===== src/rtl/ss_display_if.sv =====
// Bundle between a seconds source and the two-digit seven-segment driver.
// The source side drives the BCD value, its strobe and the display modes; the driver returns seg/an/err.
interface ss_display_if;
    logic [7:0] ss_in;
    logic       ss_valid;
    logic       blank_lz;
    logic       blink_en;
    logic [6:0] seg;
    logic [1:0] an;
    logic       err;

    modport master (
        output ss_in, ss_valid, blank_lz, blink_en,
        input  seg, an, err
    );

    modport slave (
        input  ss_in, ss_valid, blank_lz, blink_en,
        output seg, an, err
    );
endinterface


===== src/rtl/ss_display.sv =====
// Two-digit multiplexed seven-segment driver for a BCD seconds value, with leading-zero blanking and blink.
// Latency: strobe -> shadow -> seg (two edges); no backpressure, ss_valid is accepted on every cycle.
module ss_display #(
    parameter int SCAN_DIV  = 4,
    parameter int BLINK_DIV = 8
) (
    input  logic        clk,
    input  logic        reset_n,
    ss_display_if.slave bus
);
    localparam int SW = (SCAN_DIV  > 2) ? $clog2(SCAN_DIV)  : 1;
    localparam int BW = (BLINK_DIV > 2) ? $clog2(BLINK_DIV) : 1;
    localparam logic [SW-1:0] SCAN_LAST  = SW'(SCAN_DIV - 1);
    localparam logic [BW-1:0] BLINK_LAST = BW'(BLINK_DIV - 1);

    typedef enum logic {UNITS = 1'b0, TENS = 1'b1} digit_t;

    logic [SW-1:0] scan_cnt;
    logic [BW-1:0] blink_cnt;
    digit_t        sel;
    logic          phase;
    logic [7:0]    shadow;
    logic          err_q;
    logic [6:0]    seg_q;
    logic [1:0]    an_q;
    logic [6:0]    seg_nxt;
    logic [3:0]    digit;
    logic          in_ok;

    function automatic logic [6:0] decode(input logic [3:0] d);
        case (d)
            4'd0:    decode = 7'h3F;
            4'd1:    decode = 7'h06;
            4'd2:    decode = 7'h5B;
            4'd3:    decode = 7'h4F;
            4'd4:    decode = 7'h66;
            4'd5:    decode = 7'h6D;
            4'd6:    decode = 7'h7D;
            4'd7:    decode = 7'h07;
            4'd8:    decode = 7'h7F;
            4'd9:    decode = 7'h6F;
            default: decode = 7'h00;
        endcase
    endfunction

    assign in_ok = (bus.ss_in[7:4] <= 4'd5) && (bus.ss_in[3:0] <= 4'd9);
    assign digit = (sel == TENS) ? shadow[7:4] : shadow[3:0];

    // Blink beats error beats blanking; err shows "E" on both digits.
    always_comb begin
        seg_nxt = decode(digit);
        if (bus.blink_en && phase) begin
            seg_nxt = 7'h00;
        end else if (err_q) begin
            seg_nxt = 7'h79;
        end else if (bus.blank_lz && (sel == TENS) && (shadow[7:4] == 4'd0)) begin
            seg_nxt = 7'h00;
        end
    end

    always_ff @(posedge clk or negedge reset_n) begin
        if (!reset_n) begin
            scan_cnt  <= '0;
            blink_cnt <= '0;
            sel       <= UNITS;
            phase     <= 1'b0;
            shadow    <= 8'h00;
            err_q     <= 1'b0;
            seg_q     <= 7'h00;
            an_q      <= 2'b00;
        end else begin
            if (scan_cnt == SCAN_LAST) begin
                scan_cnt <= '0;
                sel      <= (sel == UNITS) ? TENS : UNITS;
            end else begin
                scan_cnt <= scan_cnt + SW'(1);
            end

            if (blink_cnt == BLINK_LAST) begin
                blink_cnt <= '0;
                phase     <= ~phase;
            end else begin
                blink_cnt <= blink_cnt + BW'(1);
            end

            // A rejected value keeps the last good time on the shadow.
            if (bus.ss_valid) begin
                if (in_ok) begin
                    shadow <= bus.ss_in;
                    err_q  <= 1'b0;
                end else begin
                    err_q  <= 1'b1;
                end
            end

            an_q  <= (sel == TENS) ? 2'b10 : 2'b01;
            seg_q <= seg_nxt;
        end
    end

    assign bus.seg = seg_q;
    assign bus.an  = an_q;
    assign bus.err = err_q;
endmodule


===== src/flat_wrapper.sv =====
// flat-port wrapper written by rule: the top's interface ports become plain ports
module ss_display_flat 
#(
    parameter int SCAN_DIV  = 4,
    parameter int BLINK_DIV = 8
)
  (clk, reset_n, bus_ss_in, bus_ss_valid, bus_blank_lz, bus_blink_en, bus_seg, bus_an, bus_err);
  ss_display_if bus_i ();
  input  logic clk;
  input  logic reset_n;
  input wire logic [$bits(bus_i.ss_in)-1:0] bus_ss_in;
  input wire logic [$bits(bus_i.ss_valid)-1:0] bus_ss_valid;
  input wire logic [$bits(bus_i.blank_lz)-1:0] bus_blank_lz;
  input wire logic [$bits(bus_i.blink_en)-1:0] bus_blink_en;
  output wire logic [$bits(bus_i.seg)-1:0] bus_seg;
  output wire logic [$bits(bus_i.an)-1:0] bus_an;
  output wire logic [$bits(bus_i.err)-1:0] bus_err;
  assign bus_i.ss_in = bus_ss_in;
  assign bus_i.ss_valid = bus_ss_valid;
  assign bus_i.blank_lz = bus_blank_lz;
  assign bus_i.blink_en = bus_blink_en;
  assign bus_seg = bus_i.seg;
  assign bus_an = bus_i.an;
  assign bus_err = bus_i.err;
  ss_display #(.SCAN_DIV(SCAN_DIV), .BLINK_DIV(BLINK_DIV)) u_core (.clk(clk), .reset_n(reset_n), .bus(bus_i));
endmodule

===== config.mk =====
export PLATFORM = ihp-sg13g2
export DESIGN_NAME = ss_display_flat
export DESIGN_NICKNAME = d
export VERILOG_FILES = /design/src/rtl/ss_display_if.sv /design/src/rtl/ss_display.sv /design/src/flat_wrapper.sv
export SDC_FILE = /design/constraint.sdc
export NUM_CORES = 1
export LEC_CHECK = 0
export ABC_AREA = 1
export BUFFER_PORTS_ARGS = -buffer_cell sg13g2_buf_2
export CORE_AREA = 20 20 83 86
export DETAILED_ROUTE_END_ITERATION = 8
export DIE_AREA = 0 0 103 106
export MAX_ROUTING_LAYER = Metal4
export PLACE_DENSITY = 0.86
export SYNTH_ARGS = -nofsm -noshare
export SYNTH_HDL_FRONTEND = slang
export SYNTH_SLANG_ARGS = --single-unit

===== constraint.sdc =====
create_clock -name clk -period 1.44 [get_ports clk]
set_clock_uncertainty 0.1 [all_clocks]
set_input_delay 0.072 -clock clk [delete_from_list [all_inputs] [get_ports clk]]
set_output_delay 0.072 -clock clk [all_outputs]
set_load 0.05 [all_outputs]

# ---- Word level (Yosys, flattened, before mapping)
# Memory sizes are Yosys's and may differ from the RTL's.
# Index checks and enable logic that the tools add are counted.
dict set report word_totals {
  output_inout_bits 10
  mem_count 1
  romBits 112
  ff_bits 25
}
dict set report classes {
  eq_ne 2
  n_mux 9
  addsub 2
  n_bitwise 1
  n_lt_le_gt_ge 2
  n_reduce_logical 6
}
# memory depth word_bits rd rd_clocked_by_memory_dff wr line_no
set memory_table {}
lappend memory_table {{(name not given)} 16 7 1 0 0 ss_display.sv:31} ;# case (d)
# cell n
set op_table {}
lappend op_table {{2-to-1 mux 7 bit} 3}
lappend op_table {{less-or-equal comparator 4 x 3 -> 1 bit (second input constant)} 1}
lappend op_table {{less-or-equal comparator 4 bit (second input constant)} 1}
lappend op_table {{logical AND 1 bit} 4}
lappend op_table {{zero test 4 bit} 1}
lappend op_table {{2-to-1 mux 2 bit} 2}
lappend op_table {{2-to-1 mux 4 bit} 1}
lappend op_table {{adder 3 x 1 -> 3 bit (second input constant)} 1}
lappend op_table {{== test 3 bit (second input constant)} 1}
lappend op_table {{2-to-1 mux 3 bit} 1}
lappend op_table {{adder 2 x 1 -> 2 bit (second input constant)} 1}
lappend op_table {{== test 2 bit (second input constant)} 1}
lappend op_table {{2-to-1 mux 1 bit} 2}
lappend op_table {{AND reduction 2 bit} 1}
lappend op_table {{NOT 1 bit} 1}

# ---- Longest topological paths before layout
# Gate-level depths: netlist of run 1.
dict set report logic_depth {
  word_depth 5
  depth_mapped 9
}

# ---- Worst setup path before layout of run 1
# No wires, ideal clock.
dict set report synth_timing {
  path_kind {reg-to-reg}
  startpoint {register u_core.sel}
  endpoint {register u_core.seg_q[3], in the netlist u_core.bus.seg[3]}
  arrival_time_ps 793
  path_stages_with_launch 7
  t_required_ps 1217
  setup_slack_ps 425
  path_buffers 1
  path_cell_list {dfrbpq_1 -> buf_16 -> o21ai_1 -> nand3_1 -> nand3_1 -> nand2_1 -> a21oi_2}
}
dict set report synth_via {
  elab_chain_cells 5
  word_cells_on_any_way 7
}
# element line_no
set synth_lines {}
lappend synth_lines {{start, declared} ss_display.sv:20} ;# digit_t sel;
lappend synth_lines {{start signal, assigned} ss_display.sv:74} ;# sel <= (sel == UNITS) ? TENS : UNITS;
lappend synth_lines {{2-to-1 mux 4 bit or logical AND 1 bit (tied branches)} {ss_display.sv:47, ss_display.sv:56}}
lappend synth_lines {{memory (16 x 7 bit) or logical AND 1 bit (tied branches)} --}
lappend synth_lines {{2-to-1 mux 7 bit *} ss_display.sv:56} ;# end else if (bus.blank_lz && (sel == TENS) && (shadow[7:4] == 4'd0)) begin
lappend synth_lines {{2-to-1 mux 7 bit *} ss_display.sv:54} ;# end else if (err_q) begin
lappend synth_lines {{2-to-1 mux 7 bit *} ss_display.sv:52} ;# if (bus.blink_en && phase) begin
lappend synth_lines {{net u_core.seg_nxt[3]} ss_display.sv:26} ;# logic [6:0] seg_nxt;
lappend synth_lines {{end signal, assigned} ss_display.sv:97} ;# seg_q <= seg_nxt;
lappend synth_lines {{end, declared} ss_display.sv:24} ;# logic [6:0] seg_q;
# Mark *: on every way through the listed nets, which the timed path passes. The rest lies on a longest branch.
# A chain may end at the register's enable or synchronous reset.

# ---- Worst setup path after layout of run 1
# Same ends and word-level chain as after synthesis.

==> results.md, run 1 <==
- Outcome: complete, no violations
- Drt pass-1 iters: 4
- Metal4 Use GR: 0.322%
- Hold Crit Start: bus_blink_en
- Area leader, netlist: dfrbpq_1
- Ranking of synthesized cells by area: dfrbpq_1 60%, nand2_1 7.1%, a21oi_1 5.7%
- CP Cell Sequence: buf_1, o21ai_1, nand3_1, nand3_1, nand2_1, a21oi_2
- Vias per inst: 5.48
- Vias in the first global route: 924
- Lkg Pwr: 97.7 nW
- Tap Cells: 0
- Area delta synth->final: 19.9%
- CP Launch Type: flop
- Final WL: 3290 um
- Final setup viols: 0
- Combinational share of power: 16.1%
- Grt ovf: 0
- Synth top area share: 59.6%
- Crit Reg-Reg Startpoint: u_core.sel
- Max Fclk: 807 MHz
- PostCTS Resize Cnt: 0
- Largest family of logic cells by synthesized area: simple AND/OR/NAND/NOR gates
- Placed Instances: 144
- Hold endpoint: u_core.bus.seg[1]
- Yosys warnings: 1
- Simple-gate share of the synthesized area: 18.8%
- Peak VDD IR: 3.83 mV
- Final Max Slew Viols: 0
- Wire length of the first global-routing pass: 5450 um
- Power share of the clock group: 14.8%
- Cts hold-fix bufs: 9
- N_diodes: 0
- Grt Metal3 use: 6.81%
- Worst-Skew Late Latency: 0.20 ns
- Largest net degree at the start of global routing: 9
- Yosys cell types: 22
- Vias: 887
- Fin cells: 162
- WP data arrival: 1.22 ns
- P_int: 0.00114 W
- Root Driver: buf_2
- Mean Syn Cell Area: 17.3 um^2
- Dpl hpwl: 2590 um
- Crit end category: flop
- Die H: 106 um
- Hold path depth: 4
- Largest stage delay, worst path: 0.27 ns
- Core Box Area: 3770 um^2
- Remaining antenna violation count: 0
- Wire length per cell: 20.3 um
- Hold Violations, Final: 0
- CP max stage cell: o21ai_1
- Max-fanout violation count: 0
- Compound-cell area share of the yosys netlist: 9.80%
- Slew HR: 88.3%
- Crit-path most repeated cell: nand3_1
- Die Area: 10,900 um^2
- Iter 0 DRT Violations: 82
- Setup CP Type: flop to flop
- Fill count: 183
- NumNets Final: 174
- CTS sink count: 25
- Hold Crit Class: input pin to flop
- I/O Pins: 23
- Cts bufs inserted: 5
- Mapped Area: 2060 um^2
- Switching power: 0.000299 W
- RSZ-0062 raised after global routing: false
- DRC: 0
- CTS tree: done
- Starting Density: 54.5%
- Clk buf depth: 2
- Mux share of post-synthesis cell area: 1.77%
- RePlAce Congestion: 0.652
- Sequential power share: 69.1%
- Sequential share of the synthesized area: 59.6%
- Share of cells above drive strength 1: 21.0%
- Minimum clock period: 1.24 ns
- Worst-Margin Slew: 0.295 ns
- Worst Path Required: 1.43 ns
- Worst-path maximum fanout: 7
- Synth Net Count: 132
- Critical R2R Capture: u_core.bus.seg[3]
- Htree depth: 2
- # port buffers: 22
- GRT Max-Usage Layer: Metal2
- Metal2 Track Usage GR: 12.4%
- FP Rows: 16
- Die X-Extent: 103 um
- Max Cap Viol: 0
- CTS clk-pin slew, worst paths: 0.07 ns
- Overall routing resource usage: 6.55%
- TNS Setup: 0 ns
- Yosys reg bits: 25
- Worst R2R Path Depth: 6
- Post-CTS Setup Bufs: 0
- Mapped Cells: 119
- Period utilization: 86.0%
- Cell Pwr Density: 584 nW/um^2
- Xor-xnor portion of the synthesized cell area: 2.82%
- Antenna violations before repair: 0
- R2r setup slk: 0.20 ns
- Switching Fraction: 20.7%
worst max path at each step:
| stage | start | endpoint | slack [ns] | cells after the start |
|---|---|---|---|---|
| finish | u_core.sel | u_core.bus.seg[3] | 0.20 | 6 |
| CTS | u_core.sel | u_core.bus.seg[6] | 0.21 | 7 |
| global placement | u_core.sel | u_core.bus.seg[6] | 0.33 | 7 |
| global route | u_core.sel | u_core.bus.seg[3] | 0.07 | 9 |
| floorplan | u_core.sel | u_core.bus.seg[3] | 0.42 | 6 |
| detailed placement | u_core.sel | u_core.bus.seg[6] | 0.24 | 7 |
through the flow:
step | area, um^2 | setup WS, ns | total power (W) | utilization, % | hold WS, ns
after CTS | 2450 | 0.211 | 0.00145 | 64.9 | 0.00729
final | 2470 | 0.201 | 0.00144 | 65.3 | 0.0174
after global routing | 2470 | 0.0658 | 0.00150 | 65.3 | 0.0145
after detailed placement | 2240 | 0.240 | 0.00123 | 59.4 | 0.152
after floorplan | 2060 | 0.425 | 0.00115 | - | 0.0690
after global placement | 2240 | 0.326 | 0.00121 | 59.4 | 0.148
flip-flops by register name, indices dropped and copies added, names as in the netlist:
register and flops:
u_core.bus.err 1, u_core.bus.an 2, u_core.scan_cnt 2, u_core.shadow 8, u_core.sel 1, u_core.phase 1, u_core.blink_cnt 3, u_core.bus.seg 7
power groups by stage:
stage | combinational (W) | clock (W) | sequential [W]
global placement | 0.000204 | 0 | 0.00101
detailed placement | 0.000214 | 0 | 0.00101
floorplan | 0.000110 | 0 | 0.00104
finish | 0.000232 | 0.000213 | 0.000995
CTS | 0.000231 | 0.000220 | 0.000994
global route | 0.000255 | 0.000248 | 0.000997
final cells by class:
cell class                 instances  area [um^2]  area share [%]
sequential                        25         1220            49.7
multi-input combinational         75          682            27.7
timing repair buffer              37          401            16.3
inverter                          17         96.2            3.90
clock buffer                       5         45.4            1.84
clock inverter                     3         16.3           0.662
synth_stat cells:
| master | n |
|---|---|
| nand2b_1 | 1 |
| nand4_1 | 1 |
| nand3_1 | 6 |
| nor2_1 | 14 |
| nor2_2 | 2 |
| nor2b_1 | 1 |
| and2_1 | 1 |
| nand2_1 | 20 |
| a21oi_1 | 13 |
| inv_2 | 2 |
| o21ai_1 | 6 |
| nand3b_1 | 1 |
| a221oi_1 | 1 |
| inv_1 | 15 |
| dfrbpq_1 | 25 |
| xnor2_1 | 2 |
| buf_16 | 1 |
| xor2_1 | 2 |
| mux2_1 | 2 |
| a21oi_2 | 1 |
| buf_1 | 1 |
| nor2b_2 | 1 |
cells in the final DEF (no fill, tap or decap):
cell type,synthesis,final
buf_2,0,28
dfrbpq_1,25,25
nand2_1,20,20
inv_1,15,18
nor2_1,14,14
a21oi_1,13,13
dlygate4sd3_1,0,10
o21ai_1,6,6
nand3_1,6,6
buf_1,1,4
inv_2,2,2
nor2_2,2,2
xor2_1,2,2
xnor2_1,2,2
mux2_1,2,2
nand4_1,1,1
nor2b_2,1,1
a21oi_2,1,1
a221oi_1,1,1
and2_1,1,1
nor2b_1,1,1
nand3b_1,1,1
nand2b_1,1,1
logic make-up (layout without fill, tap and decap cells):
logic type	count (synthesis)	in the layout
xor gates and xnor gates	4	4
DFF	25	25
and+or+nand+nor	48	48
AOI/OAI and AO/OA	21	21
buffers and inverters	19	62
muxes	2	2
worst max-delay path, delay by kind of cell, from the launching register on:
kind	cells	cell delay [ns]
flip-flops	1	0.25
AND/OR/NAND/NOR	3	0.30
AO/OA/AOI/OAI	2	0.33
buffers and inverters	1	0.14
layer usage:
layer | vias up | wire length [um]
Metal2 | 370 | 1760
Metal3 | 35 | 1330
Metal4 | 0 | 205
Metal5 | - | 0
Metal1 | 482 | -
Note: power is estimated with default switching activity, not from simulation.
==> inputs of run 2 (changes only) <==
--- a/config.mk
+++ b/config.mk
@@ -11,7 +11,7 @@
 export DETAILED_ROUTE_END_ITERATION = 8
 export DIE_AREA = 0 0 103 106
 export MAX_ROUTING_LAYER = Metal4
-export PLACE_DENSITY = 0.86
+export PLACE_DENSITY = 0.78
 export SYNTH_ARGS = -nofsm -noshare
 export SYNTH_HDL_FRONTEND = slang
 export SYNTH_SLANG_ARGS = --single-unit
==> constraint.sdc (replaced) <==
create_clock -name clk -period 1.44 [get_ports clk]
set_clock_uncertainty 0.1 [all_clocks]
set_input_delay 0.072 -clock clk [delete_from_list [all_inputs] [get_ports clk]]
set_output_delay 0.072 -clock clk [all_outputs]
set_load 0.1 [all_outputs]
==> run 2 against run 1 <==
Against the previous run: sequential share of layout area increased by 0.37 points; worst hold slack improved by 0.024 ns; fmax decreased by 1.7%; design area decreased by 0.74%; critical path type unchanged; largest cell class unchanged; highest routed layer unchanged.
==> results.md, run 2 (same netlist as run 1, synthesis figures left out) <==
- RSZ-0062 raised after global routing: false
- Htree depth: 2
- Hold Crit Class: input pin to flop
- WP data arrival: 1.23 ns
- Worst Path Required: 1.41 ns
- Critical path buffer and inverter count: 2
- Period utilization: 87.5%
- Biggest register: u_core.shadow
- Fill count: 184
- RePlAce Congestion: 0.678
- Hold Violations, Final: 0
- Minimum clock period: 1.26 ns
- Crit Reg-Reg Startpoint: u_core.sel
- Starting Density: 54.5%
- Vias in the first global route: 899
- Hold Crit Start: bus_blink_en
- Antenna violations before repair: 0
- Peak VDD IR: 3.49 mV
- Setup CP Type: flop to flop
- Die H: 106 um
- N_diodes: 0
- Fin Hold WS: 0.0417 ns
- CP Cell Sequence: buf_1, o21ai_1, nor2_2, inv_2, nor2_1, nor2_1, a21oi_1
- Critical R2R Capture: u_core.bus.seg[6]
- Worst-path maximum fanout: 8
- CP max stage cell: dfrbpq_1
- Worst-Margin Slew: 0.300 ns
- CTS sink count: 25
- R2r setup slk: 0.18 ns
- Iter 0 DRT Violations: 75
- Die X-Extent: 103 um
- # port buffers: 22
- Max Cap Viol: 0
- Grt ovf: 0
- Share of cells above drive strength 1: 20.5%
- Worst-Skew Late Latency: 0.19 ns
- Detail Route Metal3 WL: 1300 um
- Hold endpoint: u_core.bus.seg[1]
- Tap Cells: 0
- Hold path depth: 4
- Most common cell after layout, fill and taps aside: buf_2
- FP Rows: 16
- Crit end category: flop
- Vias: 886
- TNS Setup: 0 ns
- I/O Pins: 23
- Lkg Pwr: 99.2 nW
- Slew HR: 88.0%
- CP Launch Type: flop
- Wl on Metal2: 1890 um
- Cts bufs inserted: 5
- NumNets Final: 173
- Metal4 Wirelength: 130 um
- Clk buf depth: 2
- Most frequent cells in the layout: 27 x buf_2, 25 x dfrbpq_1, 20 x nand2_1
- CTS clk-pin slew, worst paths: 0.06 ns
- Cell family contributing the most delay on the critical path: simple AND/OR/NAND/NOR gates
- Largest stage delay, worst path: 0.23 ns
- Remaining antenna violation count: 0
- Die Area: 10,900 um^2
- Dpl hpwl: 2640 um
- Core Box Area: 3770 um^2
- Max Fclk: 794 MHz
- Max-fanout violation count: 0
- Final setup viols: 0
- Crit-path most repeated cell: nor2_1
- Largest register FFs: 8
- CTS tree: done
- Drt pass-1 iters: 4
- Area of the multi-input gates: 682 um^2
- Seq. cell area: 1220 um^2
- Final Max Slew Viols: 0
- Area delta synth->final: 19.1%
- Root Driver: buf_2
- Vias per inst: 5.50
- Wire length of the first global-routing pass: 5420 um
- Overall routing resource usage: 6.47%
- Wire length per cell: 20.6 um
- Cell Pwr Density: 603 nW/um^2
- Worst R2R Path Depth: 7
- Largest net degree at the start of global routing: 9
- PostCTS Resize Cnt: 0
- Final WL: 3320 um
- Outcome: complete, no violations
- DRC: 0
-- run 2: changes by cell type in the layout (fill, tap and decap cells not counted), sizes merged --
cell	change
dlygate4sd3	-1
-- run 2: cell type report --
type                            count  area share, %
Sequential cell                    25           50.0
Clock buffer                        5           1.85
Inverter                           17           3.93
Multi-Input combinational cell     75           27.9
Timing Repair Buffer               36           15.6
Clock inverter                      3          0.667
-- run 2: how the worst max path moves through the flow --
stage               slack, ns      startpoint  cells after the start           endpoint
floorplan                0.40  u_core.bus.err                      3  u_core.bus.seg[2]
global placement         0.30      u_core.sel                      7  u_core.bus.seg[6]
detailed placement       0.23      u_core.sel                      7  u_core.bus.seg[6]
CTS                      0.19      u_core.sel                      7  u_core.bus.seg[6]
global route             0.09      u_core.sel                      7  u_core.bus.seg[1]
finish                   0.18      u_core.sel                      7  u_core.bus.seg[6]
-- run 2: per-layer routing --
layer	GRT usage, %	part of all wire (%)	vias to the layer above
Metal3	6.55	39	27
Metal4	0.460	3.9	0
Metal1	-	-	481
Metal2	12.4	57	378
Metal5	-	0	-
-- run 2: repair_timing --
action	4_1_cts	5_1_grt
hold buffers	9	0
endpoints found under the hold margin	12	0
setup buffers	0	0
-- run 2: power breakdown --
part / internal [W] / total (W) / switching (W)
combinational: 0.0000858 / 0.000274 / 0.000188
clock: 0.0000758 / 0.000207 / 0.000132
sequential: 0.000977 / 0.000993 / 0.0000160
-- run 2: worst reg2reg max path, delay by kind of cell, from the launching register on --
family,cells,stage delay [ns]
AO/OA/AOI/OAI,2,0.28
AND/OR/NAND/NOR,3,0.29
flip-flops,1,0.23
buffers and inverters,2,0.23
-- run 2: stage by stage --
stage	std cells	utilization (%)	setup slack (ns)	total power (W)	cell area, um^2
6_report	161	64.9	0.180	0.00147	2450
5_1_grt	161	64.9	0.0929	0.00153	2450
4_1_cts	161	64.9	0.191	0.00148	2450
3_5_place_dp	144	59.3	0.235	0.00127	2240
3_3_place_gp	144	59.3	0.303	0.00126	2240
2_1_floorplan	119	-	0.404	0.00120	2060
==> inputs of run 3 (changes only) <==
==> constraint.sdc (replaced) <==
create_clock -name clk -period 1.44 [get_ports clk]
set_clock_uncertainty 0.1 [all_clocks]
set_input_delay 0.144 -clock clk [delete_from_list [all_inputs] [get_ports clk]]
set_output_delay 0.144 -clock clk [all_outputs]
set_load 0.1 [all_outputs]
==> run 3 against run 2 <==
Against the previous run: worst setup slack lost 0.0073 ns; first-iteration DRC count shrank 39%; sequential share of layout area up 2.1 points; worst hold slack got worse by 0.029 ns; combinational power is 4% lower; register-to-register slack barely moved; global-route usage shrank 0.23 points; critical endpoint is now u_core.bus.seg[5]; largest power group unchanged.
==> results.md, run 3 (same netlist as run 1, synthesis figures left out) <==
- Hold Violations, Final: 0
- CTS sink count: 25
- RSZ-0062 raised after global routing: false
- Final setup viols: 0
- Share of cells above drive strength 1: 21.3%
- Slew HR: 88.7%
- Area delta synth->final: 14.3%
- Hold Crit Start: bus_ss_in[1]
- Post-CTS Setup Bufs: 0
- Final WL: 3240 um
- NumNets Final: 167
- CP Launch Type: flop
- CP max stage cell: dfrbpq_1
- Hold Crit Class: input pin to flop
- Die H: 106 um
- R2r setup slk: 0.17 ns
- Placed Instances: 144
- Metal2 Track Usage GR: 12.4%
- FP Rows: 16
- CTS clk-pin slew, worst paths: 0.07 ns
- Cts bufs inserted: 5
- Largest net degree at the start of global routing: 9
- Critical path buffer and inverter count: 1
- CTS tree: done
- PostCTS Resize Cnt: 0
- Cell Pwr Density: 625 nW/um^2
- Core Box Area: 3770 um^2
- Worst-path maximum fanout: 6
- Overall routing resource usage: 6.24%
- Tap Cells: 0
- WP data arrival: 1.24 ns
- Metal4 Wirelength: 25 um
- Drt pass-1 iters: 4
- Hold path depth: 3
- CP Cell Sequence: buf_1, o21ai_1, nor2_2, nor2_2, nor2b_2, o21ai_1, a21oi_1
- Minimum clock period: 1.27 ns
- N_diodes: 0
- Max Cap Viol: 0
- Die X-Extent: 103 um
- Dpl hpwl: 2590 um
- Most common cell after layout, fill and taps aside: buf_2
- Worst R2R Path Depth: 7
- Period utilization: 88.0%
- Worst-Margin Slew: 0.283 ns
- Vias: 862
- Htree depth: 2
- I/O Pins: 23
- Fill count: 206
- Grt Metal3 use: 6.32%
- GRT Max-Usage Layer: Metal2
- Vias in the first global route: 805
- Worst-Skew Late Latency: 0.20 ns
- Iter 0 DRT Violations: 46
- TNS Setup: 0 ns
- Starting Density: 54.5%
- Clk buf depth: 2
- Metal4 Use GR: 0%
- Remaining antenna violation count: 0
- Wl on Metal2: 1850 um
- Peak VDD IR: 3.70 mV
- Die Area: 10,900 um^2
- Crit end category: flop
- Biggest register: u_core.shadow
- Grt ovf: 0
- Outcome: complete, no violations
- Lkg Pwr: 100 nW
- Cell family contributing the most delay on the critical path: compound AO/OA/AOI/OAI gates
- Detail Route Metal3 WL: 1360 um
- Largest register FFs: 8
- Hold endpoint: u_core.shadow[1]
- Root Driver: buf_2
- Critical R2R Capture: u_core.bus.seg[5]
- Wire length of the first global-routing pass: 5100 um
- # port buffers: 22
- Largest stage delay, worst path: 0.26 ns
- Fin cells: 155
- RePlAce Congestion: 0.678
- Wire length per cell: 20.9 um
- Max-fanout violation count: 0
- Most frequent cells in the layout: 27 x buf_2, 25 x dfrbpq_1, 20 x nand2_1
- Setup CP Type: flop to flop
- Vias per inst: 5.56
- Max Fclk: 789 MHz
- Final Max Slew Viols: 0
- Worst Path Required: 1.42 ns
- Antenna violations before repair: 0
- Crit Reg-Reg Startpoint: u_core.sel
- DRC: 0
==> run 3: cell type report <==
cell class / instances / area (um^2) / area share (%)
Sequential cell: 25 / 1220 / 52.1
Multi-Input combinational cell: 75 / 682 / 29.0
Timing Repair Buffer: 30 / 285 / 12.1
Inverter: 17 / 96.2 / 4.09
Clock buffer: 5 / 45.4 / 1.93
Clock inverter: 3 / 16.3 / 0.695
==> run 3: repair_timing <==
item                       4_1_cts  5_1_grt
hold buffers                     0        3
setup endpoints to repair        0        0
hold endpoints to repair         0        3
==> run 3: per-stage QoR <==
step | utilization, % | hold WS [ns] | cell area, um^2 | total power (W) | setup WS (ns)
6_report | 62.3 | 0.0124 | 2350 | 0.00147 | 0.173
5_1_grt | 62.3 | 0.00872 | 2350 | 0.00152 | 0.113
4_1_cts | 61.0 | 0.00538 | 2300 | 0.00147 | 0.200
3_5_place_dp | 59.3 | 0.164 | 2240 | 0.00127 | 0.228
3_3_place_gp | 59.3 | 0.156 | 2240 | 0.00126 | 0.309
2_1_floorplan | - | 0.140 | 2060 | 0.00120 | 0.404
==> run 3: how the worst max path moves through the flow <==
| stage | start | end | slack [ns] | depth (start not counted) |
|---|---|---|---|---|
| 2_1_floorplan | u_core.bus.err | u_core.bus.seg[2] | 0.40 | 3 |
| 3_3_place_gp | u_core.sel | u_core.bus.seg[6] | 0.31 | 7 |
| 3_5_place_dp | u_core.sel | u_core.bus.seg[5] | 0.23 | 7 |
| 4_1_cts | u_core.sel | u_core.bus.seg[5] | 0.20 | 7 |
| 5_1_grt | u_core.sel | u_core.bus.seg[4] | 0.11 | 7 |
| 6_report | u_core.sel | u_core.bus.seg[5] | 0.17 | 7 |
==> run 3: where the power goes <==
group | switching (W) | total, W | internal (W)
Clock | 0.000138 | 0.000214 | 0.0000759
Combinational | 0.000186 | 0.000263 | 0.0000771
Sequential | 0.0000160 | 0.000993 | 0.000977
Total | 0.000339 | 0.00147 | 0.00113
==> run 3: layer usage <==
metal	part of all wire, %	vias to the layer above
Metal1	-	467
Metal2	57	383
Metal3	42	12
Metal4	0.77	0
Metal5	0	-
==> run 3: worst min-delay path: stages <==
cell and delay, ns:
buf_2 0.06, nor2_1 0.06, a21oi_1 0.03
